`src/rtl/axi_lite_master_ctrl.sv`:
```
// axi_lite_master_ctrl: single-outstanding AXI4-Lite master turning cmd_* requests into bus transactions.
// Define AXIL_TIMEOUT_EN to abort a bus phase after TIMEOUT cycles with rsp_err=1.
module axi_lite_master_ctrl #(
  parameter int TIMEOUT = 16
) (
  input  logic        ACLK,
  input  logic        ARESETn,
  input  logic        cmd_valid,
  output logic        cmd_ready,
  input  logic        cmd_write,
  input  logic [3:0]  cmd_addr,
  input  logic [31:0] cmd_wdata,
  input  logic [3:0]  cmd_wstrb,
  output logic        rsp_valid,
  output logic [31:0] rsp_rdata,
  output logic        rsp_err,
  output logic [3:0]  AWADDR,
  output logic        AWVALID,
  input  logic        AWREADY,
  output logic [31:0] WDATA,
  output logic [3:0]  WSTRB,
  output logic        WVALID,
  input  logic        WREADY,
  input  logic        BVALID,
  output logic        BREADY,
  output logic [3:0]  ARADDR,
  output logic        ARVALID,
  input  logic        ARREADY,
  input  logic [31:0] RDATA,
  input  logic        RVALID,
  output logic        RREADY
);
  typedef enum logic [2:0] {S_IDLE, S_WRITE, S_WRESP, S_RADDR, S_RDATA, S_RSP} state_t;
  state_t state, state_n, succ;
  logic [3:0] addr_q, wstrb_q;
  logic [31:0] wdata_q, rdata_q;
  logic aw_done, w_done, accept, aw_hs, w_hs, fin, abort;
  assign accept = cmd_valid & cmd_ready;
  assign aw_hs = AWVALID & AWREADY;
  assign w_hs = WVALID & WREADY;
  // fin: the current state's exit condition holds; succ: where it goes when it does
  always_comb begin
    fin = 1'b1;
    succ = S_IDLE;
    case (state)
      S_IDLE: begin
        fin = accept;
        succ = cmd_write ? S_WRITE : S_RADDR;
      end
      S_WRITE: begin
        fin = (aw_done | aw_hs) & (w_done | w_hs);
        succ = S_WRESP;
      end
      S_WRESP: begin
        fin = BVALID;
        succ = S_RSP;
      end
      S_RADDR: begin
        fin = ARREADY;
        succ = S_RDATA;
      end
      S_RDATA: begin
        fin = RVALID;
        succ = S_RSP;
      end
      default: begin
        fin = 1'b1;
        succ = S_IDLE;
      end
    endcase
    state_n = fin ? succ : abort ? S_RSP : state;
  end
  always_ff @(posedge ACLK or negedge ARESETn) begin
    if (!ARESETn) begin
      state <= S_IDLE;
      addr_q <= '0;
      wdata_q <= '0;
      wstrb_q <= '0;
      rdata_q <= '0;
      aw_done <= 1'b0;
      w_done <= 1'b0;
    end else begin
      state <= state_n;
      if (accept) begin
        addr_q <= cmd_addr;
        wdata_q <= cmd_wdata;
        wstrb_q <= cmd_wstrb;
      end
      aw_done <= (state == S_WRITE) && (state_n == S_WRITE) && (aw_done | aw_hs);
      w_done <= (state == S_WRITE) && (state_n == S_WRITE) && (w_done | w_hs);
      if (state == S_RDATA && RVALID) rdata_q <= RDATA;
    end
  end
`ifdef AXIL_TIMEOUT_EN
  localparam int CW = $clog2(TIMEOUT + 1);
  logic [CW-1:0] cnt;
  logic err_q;
  assign abort = (state != S_IDLE) && (state != S_RSP) && (cnt == CW'(TIMEOUT - 1));
  always_ff @(posedge ACLK or negedge ARESETn) begin
    if (!ARESETn) begin
      cnt <= '0;
      err_q <= 1'b0;
    end else begin
      cnt <= (state_n != state || state == S_IDLE || state == S_RSP) ? '0 : cnt + 1'b1;
      err_q <= abort & ~fin;
    end
  end
  assign rsp_err = err_q;
`else
  assign abort = 1'b0;
  assign rsp_err = (TIMEOUT < 0);
`endif
  assign cmd_ready = (state == S_IDLE) & ARESETn;
  assign rsp_valid = state == S_RSP;
  assign rsp_rdata = rdata_q;
  assign AWADDR = addr_q;
  assign ARADDR = addr_q;
  assign WDATA = wdata_q;
  assign WSTRB = wstrb_q;
  assign AWVALID = (state == S_WRITE) & ~aw_done;
  assign WVALID = (state == S_WRITE) & ~w_done;
  assign BREADY = state == S_WRESP;
  assign ARVALID = state == S_RADDR;
  assign RREADY = state == S_RDATA;
endmodule

```
`config.mk`:
```
export PLATFORM = ihp-sg13g2
export DESIGN_NAME = axi_lite_master_ctrl
export DESIGN_NICKNAME = d
export VERILOG_FILES = /design/src/rtl/axi_lite_master_ctrl.sv
export SDC_FILE = /design/constraint.sdc
export NUM_CORES = 1
export LEC_CHECK = 0
export ABC_AREA = 1
export BUFFER_PORTS_ARGS = -buffer_cell sg13g2_buf_2
export CAP_MARGIN = 15
export CORE_MARGIN = 20
export CORE_UTILIZATION = 46
export CTS_BUF_LIST = sg13g2_buf_4 sg13g2_buf_8 sg13g2_buf_16
export CTS_CLUSTER_SIZE = 7
export DETAILED_ROUTE_END_ITERATION = 7
export HOLD_SLACK_MARGIN = 0.02
export PLACE_DENSITY_LB_ADDON = 0.12
export SYNTH_ARGS = -nofsm -noshare
export SYNTH_HDL_FRONTEND = slang
export SYNTH_SLANG_ARGS = --single-unit
```
`constraint.sdc`:
```
create_clock -name ACLK -period 1.1 [get_ports ACLK]
set_input_delay 0.275 -clock ACLK [delete_from_list [all_inputs] [get_ports ACLK]]
set_output_delay 0.275 -clock ACLK [all_outputs]
set_load 0.02 [all_outputs]
```
==> summary.md, run 1 <==
| Metric | Value |
|---|---|
| Final Power | 13.71 mW |
| Yosys cell types | 19 |
| Finished Cell Area | 0.009774 mm^2 |
| Most numerous cell in the Yosys netlist | dfrbpq_1 |
| GRT Util Overall | 0.08583 |
| Fin. Hold Viols | 0 |
| Pre-CTS setup slack | -28.72 ps |
| Layout Skew | 3.539 ps |
| CTS tree | built |
| Crit path cell chain | buf_8 > buf_8 > buf_8 > nor3_2 > buf_2 |
| Seq cells post-synth | 77 |
| CTS Buf Count | 17 |
| Placed inst area | 0.007270 mm^2 |
| Failing checks | max-fanout violations, negative setup slack |
| Worst-Skew Late Latency | 450 ps |
| Warnings, synthesis | 1 |
| DRC viols | 0 |
| DR vias | 2604 |
| Synth cell count leaders | dfrbpq_1 (77), mux2_1 (72), nand2_1 (9) |
| Slew Limit Fails | 0 |
| Max-fanout violation count | 1 |
| First-pass GRT wire length | approximately 22 mm |
| Critical path's largest stage delay | 200 ps |
| Drt total wl | roughly 15 mm |
| Status | complete, but fails checks |
| Die area | about 0.023 mm^2 |
| Longest Clk Path Bufs | 2 |
| Layout Cells excl Fill | 506 |
| Period utilization | 1.193 |
| Synth Flop Type | dfrbpq_1 |
| Cell Rows | 28 |
| Worst Hold Launch | RDATA[17] |
| Max_cap viols | 0 |
| # IOs | 165 |
| Critical Path RT | 820 ps |
| Nets | 586 |
| Critical Path End Type | primary output |
| PwrDens | 1403 mW/mm^2 |
| Slew margin rel. | 0.8718 |
| Sequential fraction of the synthesis area | 0.6509 |
| Gp weighted congestion | roughly 0.6 |
| Worst r2r src | state[0] |
| Cell family with most CP delay | buffers and inverters |
| Average cell area after synthesis | 27.47 um^2 |
| Root Buffer | buf_4 |
| Worst path arrival time | 1040 ps |
| Count of final setup violators | 10 |
| Top post-synthesis cells by area | dfrbpq_1 (65%), mux2_1 (23%), buf_16 (3.1%) |
| Core footprint | between 0.01 and 0.015 mm^2 |
| CTS H-tree depth | 4 |
| WL/cell | roughly 30 um |
| Slowest-stage cell, CP | dfrbpq_2 |
| Syn_nets | 292 |
| Inserted Diodes | 0 |
| Clock transition at path regs | 30 ps |
| Mapped Cells | 211 |
| Most used cell along the critical path | buf_8 |
| Post-route ant nets | 0 |
| TAP cells | 0 |
| P_leak | 250.9 nW |
| Worst slew pin tran | 321.5 ps |
| Routed vias/inst | ~5.1 |
| Die width | 152.2 um |
| Initial antenna violation count | 0 |
| Starting Density | 0.4896 |
| Worst hold path class | primary input to flip-flop |
| Sum of buffers and inverters on the critical path | 4 |
| Layout area overhead | 68.66% |
| Drt first-iter violations | about 120 |
| Pin count of the biggest net entering global routing | 17 |
| Critical Path Source Type | flip-flop |
| Setup ws final | -211.9 ps |
| Yosys top cell by area | dfrbpq_1 |
| Pre-antenna DRT Iters | 4 |
| Fin util | 0.8257 |
| Grt total ovfl | 0 |
| Clock period minus final worst setup slack | 1312 ps |
| Peak Freq | 0.7623 GHz |
| Unrepaired setup endpoints after global routing | true |
| CP max FO | 3 |
| Cell Area, Synth | 0.005795 mm^2 |
| Number of global-route vias before repair | approximately 2900 |
| Yosys top cell area share | 0.6509 |
| # clock sinks | 77 |
| Crit Path Category | flip-flop to primary output |
| Placed Cells | 393 |
| # port buffers | 163 |
| Share of layout cells above drive strength 1 | 0.4526 |
| VDD IR-drop max | 0.01190 V |
| Die Ht | 152.2 um |
| Critical Path Start | state[0] |
| Detailed Place HPWL | 10.25 mm |
[final cells by class]
type                    count  area (um^2)
clock buffers              17        740.3
clock inverters             3        16.33
fillers                   381         2063
inverters                   9        68.95
multi-input cells         111         1686
flip-flops and latches     77         3779
tie cells                   1        7.258
repair buffers            288         3476
[routing by layer]
layer   track usage  wire length, um  vias up
Metal1            -                -     1373
Metal3       0.1233             5922       64
Metal5            0                0        -
Metal2       0.2263             8535     1167
Metal4     0.007275              549        0
[placed cells by master, fill, tap and decap left out, types with 3 or more instances in the layout]
master	n
buf_1	28
buf_16	21
buf_2	169
buf_8	15
dfrbpq_1	73
dfrbpq_2	4
dlygate4sd3_1	71
inv_1	7
inv_4	3
mux2_1	72
nand2_1	6
nand2_2	6
nand3_1	7
nor2_1	4
nor2_2	4
nor3_2	3
[per-stage QoR]
stage,setup TNS (ps),hold slack (ps)
final,-1357,54.91
after global routing,-4261,20.55
after CTS,-6394,22.21
after detailed placement,-197.6,308.7
after global placement,0,307.9
after floorplan,0,339.1
[cells by family (layout without fill, tap and decap cells)]
kind of cell	after synthesis	in the layout	share of synthesized area
simple gates	36	36	0.05448
buf+inv	22	317	0.06324
compound gates	3	3	0.004696
other cells	1	1	0.001252
flops	77	77	0.6509
mux	72	72	0.2254
[power breakdown]
group | total, mW | switching (mW) | internal, mW
Clock | 3.10 | 0.877 | 2.22
Combinational | 4.43 | 2.08 | 2.35
Sequential | 6.18 | 0.493 | 5.69
Total | 13.7 | 3.45 | 10.3
[flip-flops by register name, summed over array words and instances (netlist names)]
name / flops
WSTRB: 4
w_done: 1
rsp_rdata: 32
ARADDR: 4
aw_done: 1
state: 3
WDATA: 32
[path summary, 6_finish.rpt]
kind	end	slack (ps)	cells past startpoint
worst max-delay path	BREADY	-210	5
worst max register to register	WDATA[9]	-10	8
min in group asynchronous	WDATA[11]	150	2
max in group asynchronous	rsp_rdata[29]	500	4
worst min register to register	WDATA[29]	320	1
worst min-delay path	rsp_rdata[17]	50	2
[repair_timing]
| action | 4_1_cts | 5_1_grt |
|---|---|---|
| pin swaps | 7 | 12 |
| setup endpoints to repair | 7 | 66 |
| setup buffers | 17 | 15 |
| hold buffers | 70 | 1 |
| gates resized for setup | 21 | 39 |
| hold endpoints to repair | 70 | 1 |
(Power assumes the default switching activity.)
==> run 2, diff against run 1 <==
SKIP_LAST_GASP = 1   (was unset)
==> run 2 against run 1 <==
Against the previous run:
- global-route usage barely moved
- cell count rose by 0.40%
- the run still ends with max-fanout violations, negative setup slack unresolved
- first-iteration DRC count fell by 6.6%
- critical path depth did not move
- critical path type unchanged
- worst hold slack got worse by 0.64 ps
==> summary.md, run 2 (synthesis results as in run 1) <==
| Metric | Value |
|---|---|
| Status | complete, but fails checks (unchanged) |
| Failing checks | max-fanout violations, negative setup slack (unchanged) |
| First-pass GRT wire length | 21.75 mm (was 21.74 mm) |
| Max_cap viols | 0 (unchanged) |
| Root Buffer | buf_4 (unchanged) |
| Number of global-route vias before repair | 2897 (was 2902) |
| Multi-input logic area | 0.001686 mm^2 (unchanged) |
| Die area | 0.02318 mm^2 (unchanged) |
| Critical Path RT | 820 ps (about the same) |
| Gp weighted congestion | 0.6001 (unchanged) |
| Core footprint | 0.01184 mm^2 (unchanged) |
| PwrDens | 1403 mW/mm^2 (about the same) |
| Worst hold path class | primary input to flip-flop (unchanged) |
| CTS Buf Count | 17 (unchanged) |
| Crit Path Category | flip-flop to primary output (unchanged) |
| Worst path arrival time | 1070 ps (was 1040 ps) |
| Cell Rows | 28 (unchanged) |
| Worst-Skew Late Latency | 450 ps (about the same) |
| Die Ht | 152.2 um (unchanged) |
| Inserted Diodes | 0 (unchanged) |
| Placed inst area | 0.007270 mm^2 (unchanged) |
| Worst Hold Launch | RDATA[17] (unchanged) |
| Worst r2r src | state[0] (unchanged) |
| Slowest-stage cell, CP | dfrbpq_2 (unchanged) |
| Layout area overhead | 67.09% (was 68.66%) |
| VDD IR-drop max | 0.01227 V (was 0.01190 V) |
| Clock transition at path regs | 30 ps (about the same) |
| # port buffers | 163 (unchanged) |
| Setup total negative slack | -1523 ps (was -1357 ps) |
| FF/Latch Area | 0.003779 mm^2 (unchanged) |
| Critical Path End Type | primary output (unchanged) |
| Critical path's largest stage delay | 200 ps (about the same) |
| Initial antenna violation count | 0 (unchanged) |
| Share of layout cells above drive strength 1 | 0.4409 (was 0.4526) |
| WL/cell | 29.42 um (was 29.66 um) |
| Drt total wl | 14.95 mm (was 15.01 mm) |
| Setup ws final | -244.5 ps (was -211.9 ps) |
| Longest Clk Path Bufs | 2 (unchanged) |
| Hold Path End | rsp_rdata[17] (unchanged) |
| Drt first-iter violations | 114 (was 122) |
| Max-fanout violation count | 1 (unchanged) |
| Count of final setup violators | 10 (unchanged) |
| Reg-to-reg slack, setup | -10 ps (about the same) |
| # clock sinks | 77 (unchanged) |
| Slew Limit Fails | 0 (unchanged) |
| Worst R2R End | WDATA[9] (unchanged) |
| FILL cells | 390 (was 381) |
| # IOs | 165 (unchanged) |
| Most frequent cells in the layout | buf_2 (167), dfrbpq_1 (73), mux2_1 (72) (was buf_2 (169), dfrbpq_1 (73), mux2_1 (72)) |
| Slew margin rel. | 0.8712 (was 0.8718) |
| Commonest non-fill, non-tap cell in the layout | buf_2 (unchanged) |
| P_leak | 252.2 nW (was 250.9 nW) |
| DR vias | 2597 (was 2604) |
| Pin count of the biggest net entering global routing | 17 (unchanged) |
| Pre-antenna DRT Iters | 4 (unchanged) |
| CTS tree | built (unchanged) |
| Starting Density | 0.4896 (unchanged) |
| DRC viols | 0 (unchanged) |
| TAP cells | 0 (unchanged) |
| Finished Cell Area | 0.009683 mm^2 (was 0.009774 mm^2) |
| Period utilization | 1.222 (was 1.193) |
| Layout Skew | 5.071 ps (was 3.539 ps) |
| Detailed Place HPWL | 10.25 mm (unchanged) |
| Peak Freq | 0.7438 GHz (was 0.7623 GHz) |
| Critical Path Source Type | flip-flop (unchanged) |
| Fin. Hold Viols | 0 (unchanged) |
| CTS H-tree depth | 4 (unchanged) |
| Routed vias/inst | 5.112 (was 5.146) |
| Crit path cell chain | buf_8 > nand3_1 > buf_1 > nor2_2 > buf_2 (was buf_8 > buf_8 > buf_8 > nor3_2 > buf_2) |
| Clock period minus final worst setup slack | 1345 ps (was 1312 ps) |
| Nets | 588 (was 586) |
| GRT Util Overall | 0.08592 (was 0.08583) |
| Unrepaired setup endpoints after global routing | true (unchanged) |
| Grt total ovfl | 0 (unchanged) |
| CP max FO | 3 (unchanged) |
| Worst slew pin tran | 323.0 ps (was 321.5 ps) |
| Worst r2r path cells | 8 (unchanged) |
| Post-route ant nets | 0 (unchanged) |
| Hold depth | 2 (unchanged) |
| Die width | 152.2 um (unchanged) |
[run 2: cell count changes in the layout (fill, tap and decap cells not counted), sizes merged]
cell	before	now
buf	234	236
[run 2: worst max-delay path, delay by kind of cell, from the launching register on]
| family | cells | cell delay [ps] |
|---|---|---|
| AND/OR/NAND/NOR | 2 | 140 |
| flip-flops | 1 | 200 |
| buffers and inverters | 3 | 280 |
[run 2: area by class of cell]
cell class / count / share of cell area
clock buffers: 17 / 0.07645
clock inverters: 3 / 0.001686
inverters: 9 / 0.006745
multi-input cells: 111 / 0.1741
flip-flops and latches: 77 / 0.3903
tie cells: 1 / 0.0007495
repair buffers: 290 / 0.3500
[run 2: per-layer routing]
metal   wire length [um]  vias to the layer above  GRT usage
Metal1                 -                     1376          -
Metal2              8456                     1163     0.2269
Metal3              5976                       58     0.1234
Metal4               514                        0   0.006882
Metal5                 0                        -          0
[run 2: where the power goes]
| part | switching, mW | total, mW | internal (mW) |
|---|---|---|---|
| Combinational | 2.05 | 4.31 | 2.25 |
| Sequential | 0.494 | 6.18 | 5.69 |
| Clock | 0.874 | 3.10 | 2.22 |
[run 2: how the worst max path moves through the flow]
stage / from / end / slack, ps / depth (start not counted)
after floorplan: state[0] / ARADDR[0] / 140 / 6
after global placement: ARESETn / WSTRB[1] / 10 / 5
after detailed placement: ARESETn / WSTRB[1] / -30 / 5
after CTS: state[0] / WVALID / -220 / 4
after global routing: state[0] / AWVALID / -320 / 5
final: state[0] / AWVALID / -240 / 5
[run 2: what timing repair did]
item                                   CTS  global route
resized for setup                       15            33
hold buffers                            70             1
endpoints found under the hold margin   70             1
setup endpoints to repair                7            67
pin swaps                                6             9
setup buffers                           17            18
[run 2: metrics by stage]
stage                     hold slack [ps]  power [mW]  std cells    util  setup slack, ps
after floorplan                     339.1       8.280        211       -            142.5
after global placement              307.9       9.784        393  0.6142            10.51
after detailed placement            308.7       9.823        393  0.6142           -28.72
after CTS                           22.21       13.33        500  0.7925           -220.4
after global routing                19.09       14.13        508  0.8181           -321.1
final                               54.28       13.59        508  0.8181           -244.5
==> run 3, diff against run 2 <==
SETUP_SLACK_MARGIN = 0.2   (was unset)
==> run 3 against run 2 <==
Against the previous run:
- the run now fails in global routing
- synthesized cell count unchanged
- area after synthesis unchanged
==> summary.md, run 3 <==
| Metric | Value |
|---|---|
| Status | aborted with a tool error (was complete, but fails checks) |
| Stage reached | global routing |
| Stop Error | [ERROR DPL-0033] detailed placement checks failed during check placement. |
| Cell Area, Synth | 0.005795 mm^2 (unchanged) |
| Synth Flop Type | dfrbpq_1 (unchanged) |
| Sequential fraction of the synthesis area | 0.6509 (unchanged) |
| Most numerous cell in the Yosys netlist | dfrbpq_1 (unchanged) |
| # IOs | 165 (unchanged) |
| # port buffers | 163 (unchanged) |
| Placed inst area | 0.007325 mm^2 (was 0.007270 mm^2) |
| Pin count of the biggest net entering global routing | 17 |
| Crit. endpoint post-GRT repair | cmd_ready |
| Top post-synthesis cells by area | dfrbpq_1 (65%), mux2_1 (23%), buf_16 (3.1%) (unchanged) |
| Yosys cell types | 19 (unchanged) |
| Die Ht | 152.2 um (unchanged) |
| Longest Clk Path Bufs | 2 (unchanged) |
| Detailed Place HPWL | 10.13 mm (was 10.25 mm) |
| Die width | 152.2 um (unchanged) |
| Placed Cells | 390 (was 393) |
| Mapped Cells | 211 (unchanged) |
| Yosys top cell area share | 0.6509 (unchanged) |
| Cell Rows | 28 (unchanged) |
| Root Buffer | buf_4 (unchanged) |
| WEP type | output port |
| Seq cells post-synth | 77 (unchanged) |
| CTS H-tree depth | 4 (unchanged) |
| Syn_nets | 292 (unchanged) |
| Initial antenna violation count | 0 |
| CTS Buf Count | 17 (unchanged) |
| Average cell area after synthesis | 27.47 um^2 (unchanged) |
| Warnings, synthesis | 1 (unchanged) |
| Synth cell count leaders | dfrbpq_1 (77), mux2_1 (72), nand2_1 (9) (unchanged) |
| Yosys top cell by area | dfrbpq_1 (unchanged) |
| # clock sinks | 77 (unchanged) |
| Gp weighted congestion | 0.6023 (was 0.6001) |
| Starting Density | 0.4896 (unchanged) |
## run 3: cells by family after synthesis
group	after synthesis	share of synthesized area
AOI/OAI and AO/OA	3	0.004696
buffers and inverters	22	0.06324
DFF	77	0.6509
muxes	72	0.2254
other	1	0.001252
and+or+nand+nor	36	0.05448
## run 3: per-stage QoR
step	worst slack [ps]	util	setup TNS, ps
4_1_cts	-202.3	0.9517	-6226
3_5_place_dp	34.92	0.6188	0
3_3_place_gp	55.79	0.6188	0
2_1_floorplan	164.1	-	0
## run 3: timing repair
item	CTS
setup buffers	63
hold buffers	69
endpoints found under the hold margin	69
endpoints found under the setup margin	160
resized for setup	176
pin swaps	8
==> run 4, diff against run 3 <==
CORE_UTILIZATION = 31   (was 46)
CTS_BUF_LIST = unset   (was sg13g2_buf_4 sg13g2_buf_8 sg13g2_buf_16)
CTS_CLUSTER_SIZE = unset   (was 7)
HOLD_SLACK_MARGIN = unset   (was 0.02)
PLACE_DENSITY_LB_ADDON = 0.15   (was 0.12)
SETUP_SLACK_MARGIN = unset   (was 0.2)
==> run 4 against run 3 <==
Against the previous run:
- the flow now finishes, with violations (max-fanout violations, negative setup slack)
==> summary.md, run 4 (synthesis results as in run 1) <==
| Metric | Value |
|---|---|
| Status | complete, but fails checks (was aborted with a tool error) |
| Failing checks | max-fanout violations, negative setup slack |
| Comb power frac | 0.333 |
| Part of the power in registers | 0.513 |
| DR vias | 2247 |
| Post-route ant nets | 0 |
| Nets | 518 |
| TAP cells | 0 |
| CTS tree | built |
| Worst-Skew Late Latency | 330 ps |
| Unrepaired setup endpoints after global routing | true |
| DRC viols | 0 |
| Switching power total | 3.121 mW |
| Max-fanout violation count | 1 |
| Routed vias/inst | 5.130 |
| CTS H-tree depth | 4 (unchanged) |
| Critical Path RT | 820 ps |
| Commonest non-fill, non-tap cell in the layout | buf_2 |
| P_leak | 682.5 nW |
| PwrDens | 1460 mW/mm^2 |
| Longest Clk Path Bufs | 2 (unchanged) |
| Core footprint | roughly 0.018 mm^2 |
| # hold bufs at CTS | 0 (was 69) |
| CP max FO | 3 |
| Number of global-route vias before repair | 2549 |
| Pin count of the biggest net entering global routing | 17 |
| Cell Rows | 35 (was 28) |
| Fin. Hold Viols | 0 |
| First-pass GRT wire length | about 19 mm |
| GRT Util Overall | 0.05660 |
| Count of final setup violators | 32 |
| Grt total ovfl | 0 |
| Layout area overhead | 41.30% |
| Drt first-iter violations | 48 |
| Slew margin rel. | 0.9097 |
| Critical Path Source Type | flip-flop |
| Slew Limit Fails | 0 |
| Placed inst area | 0.007327 mm^2 (was 0.007325 mm^2) |
| Worst path arrival time | 960 ps |
| Critical Path End Type | primary output |
| WL/cell | 30.45 um |
| Die area | between 0.03 and 0.04 mm^2 |
| Die width | 176.7 um (was 152.2 um) |
| Finished Cell Area | between 0.008 and 0.009 mm^2 |
| Pre-antenna DRT Iters | 4 |
| Int Power | 8.836 mW |
| Switching Share | 0.2610 |
| Most frequent cells in the layout | buf_2 (169), dfrbpq_1 (75), mux2_1 (72) |
| Sum of buffers and inverters on the critical path | 3 |
| Detailed Place HPWL | 10.76 mm (was 10.13 mm) |
| Root Buffer | buf_4 (unchanged) |
| Worst hold path class | primary input to flip-flop |
| Worst slew pin tran | 226.4 ps |
| CTS Buf Count | 17 (unchanged) |
| Gp weighted congestion | 0.5625 (was 0.6023) |
| Starting Density | 0.3213 (was 0.4896) |
| Critical path's largest stage delay | 190 ps |
| # port buffers | 163 (unchanged) |
| Die Ht | 176.7 um (was 152.2 um) |
| Setup ws final | -138.7 ps |
| Slowest-stage cell, CP | dfrbpq_2 |
| Clock transition at path regs | 30 ps |
| Initial antenna violation count | 0 |
| Peak Freq | 0.8073 GHz |
| # IOs | 165 (unchanged) |
| Clock period minus final worst setup slack | around 1200 ps |
| Final Power | 11.96 mW |
| Crit Path Category | flip-flop to primary output |
| Crit path cell chain | buf_8 > inv_8 > nand3_1 > nor2_1 > buf_2 |
| Cell family with most CP delay | simple AND/OR/NAND/NOR gates |
| Clk pwr share | 0.154 |
| Layout Skew | 5.886 ps |
| Period utilization | 1.126 |
| VDD IR-drop max | 0.01245 V |
| Inserted Diodes | 0 |
| Drt total wl | 13.34 mm |
| Max_cap viols | 0 |
| Share of layout cells above drive strength 1 | 0.5091 |
| # clock sinks | 77 (unchanged) |
run 4: through the flow:
stage	hold slack, ps	setup WS [ps]	TNS, ps	std cells	util
3_5_place_dp	308.9	1.458	0	401	0.4062
2_1_floorplan	339.1	142.5	0	211	-
3_3_place_gp	307.6	29.58	0	401	0.4062
6_report	131.1	-138.7	-1192	438	0.4540
5_1_grt	81.21	-262.4	-4761	438	0.4540
4_1_cts	109.8	-165.5	-3526	430	0.4373
run 4: routing by layer:
layer	GRT usage	up-vias	wire [um]
Metal1	-	1234	-
Metal2	0.1259	997	6521
Metal3	0.1027	16	6760
Metal4	0	0	57
Metal5	0	-	0
run 4: path summary, 6_finish.rpt:
path / startpoint / end / depth (start not counted) / slack (ps)
worst min register to register: WSTRB[3] / WSTRB[3] / 1 / 320
max in group asynchronous: ARESETn / WDATA[17] / 4 / 390
min in group asynchronous: ARESETn / WDATA[31] / 2 / 240
worst max-delay path: state[1] / AWVALID / 5 / -140
worst max register to register: state[0] / rsp_rdata[14] / 9 / -30
worst min-delay path: cmd_wdata[1] / WDATA[1] / 2 / 130
run 4: power groups by stage:
stage	clock [mW]	sequential (mW)	combinational, mW
CTS	1.90	6.16	3.84
detailed placement	0	6.16	3.69
global route	2.00	6.26	4.27
finish	1.84	6.14	3.99
global placement	0	6.17	3.69
floorplan	0	6.85	1.43
run 4: area by class of cell:
| type | instances | area (um^2) |
|---|---|---|
| inverters | 9 | 67.13 |
| tie cells | 1 | 7.258 |
| fillers | 1055 | 9847 |
| repair buffers | 220 | 2244 |
| multi-input cells | 111 | 1686 |
| clock buffers | 17 | 391.9 |
| clock inverters | 3 | 16.33 |
| flip-flops and latches | 77 | 3776 |
run 4: worst reg2reg max path: cells and delay by family, from the launching register on:
| kind | cells | stage delay (ps) |
|---|---|---|
| buffers and inverters | 5 | 430 |
| flip-flops | 1 | 200 |
| multiplexers | 1 | 140 |
| AND/OR/NAND/NOR | 3 | 240 |
run 4: what timing repair did:
| action | CTS | global route |
|---|---|---|
| setup buffers | 9 | 10 |
| resized for setup | 15 | 30 |
| pin swaps | 4 | 4 |
| endpoints found under the setup margin | 7 | 83 |
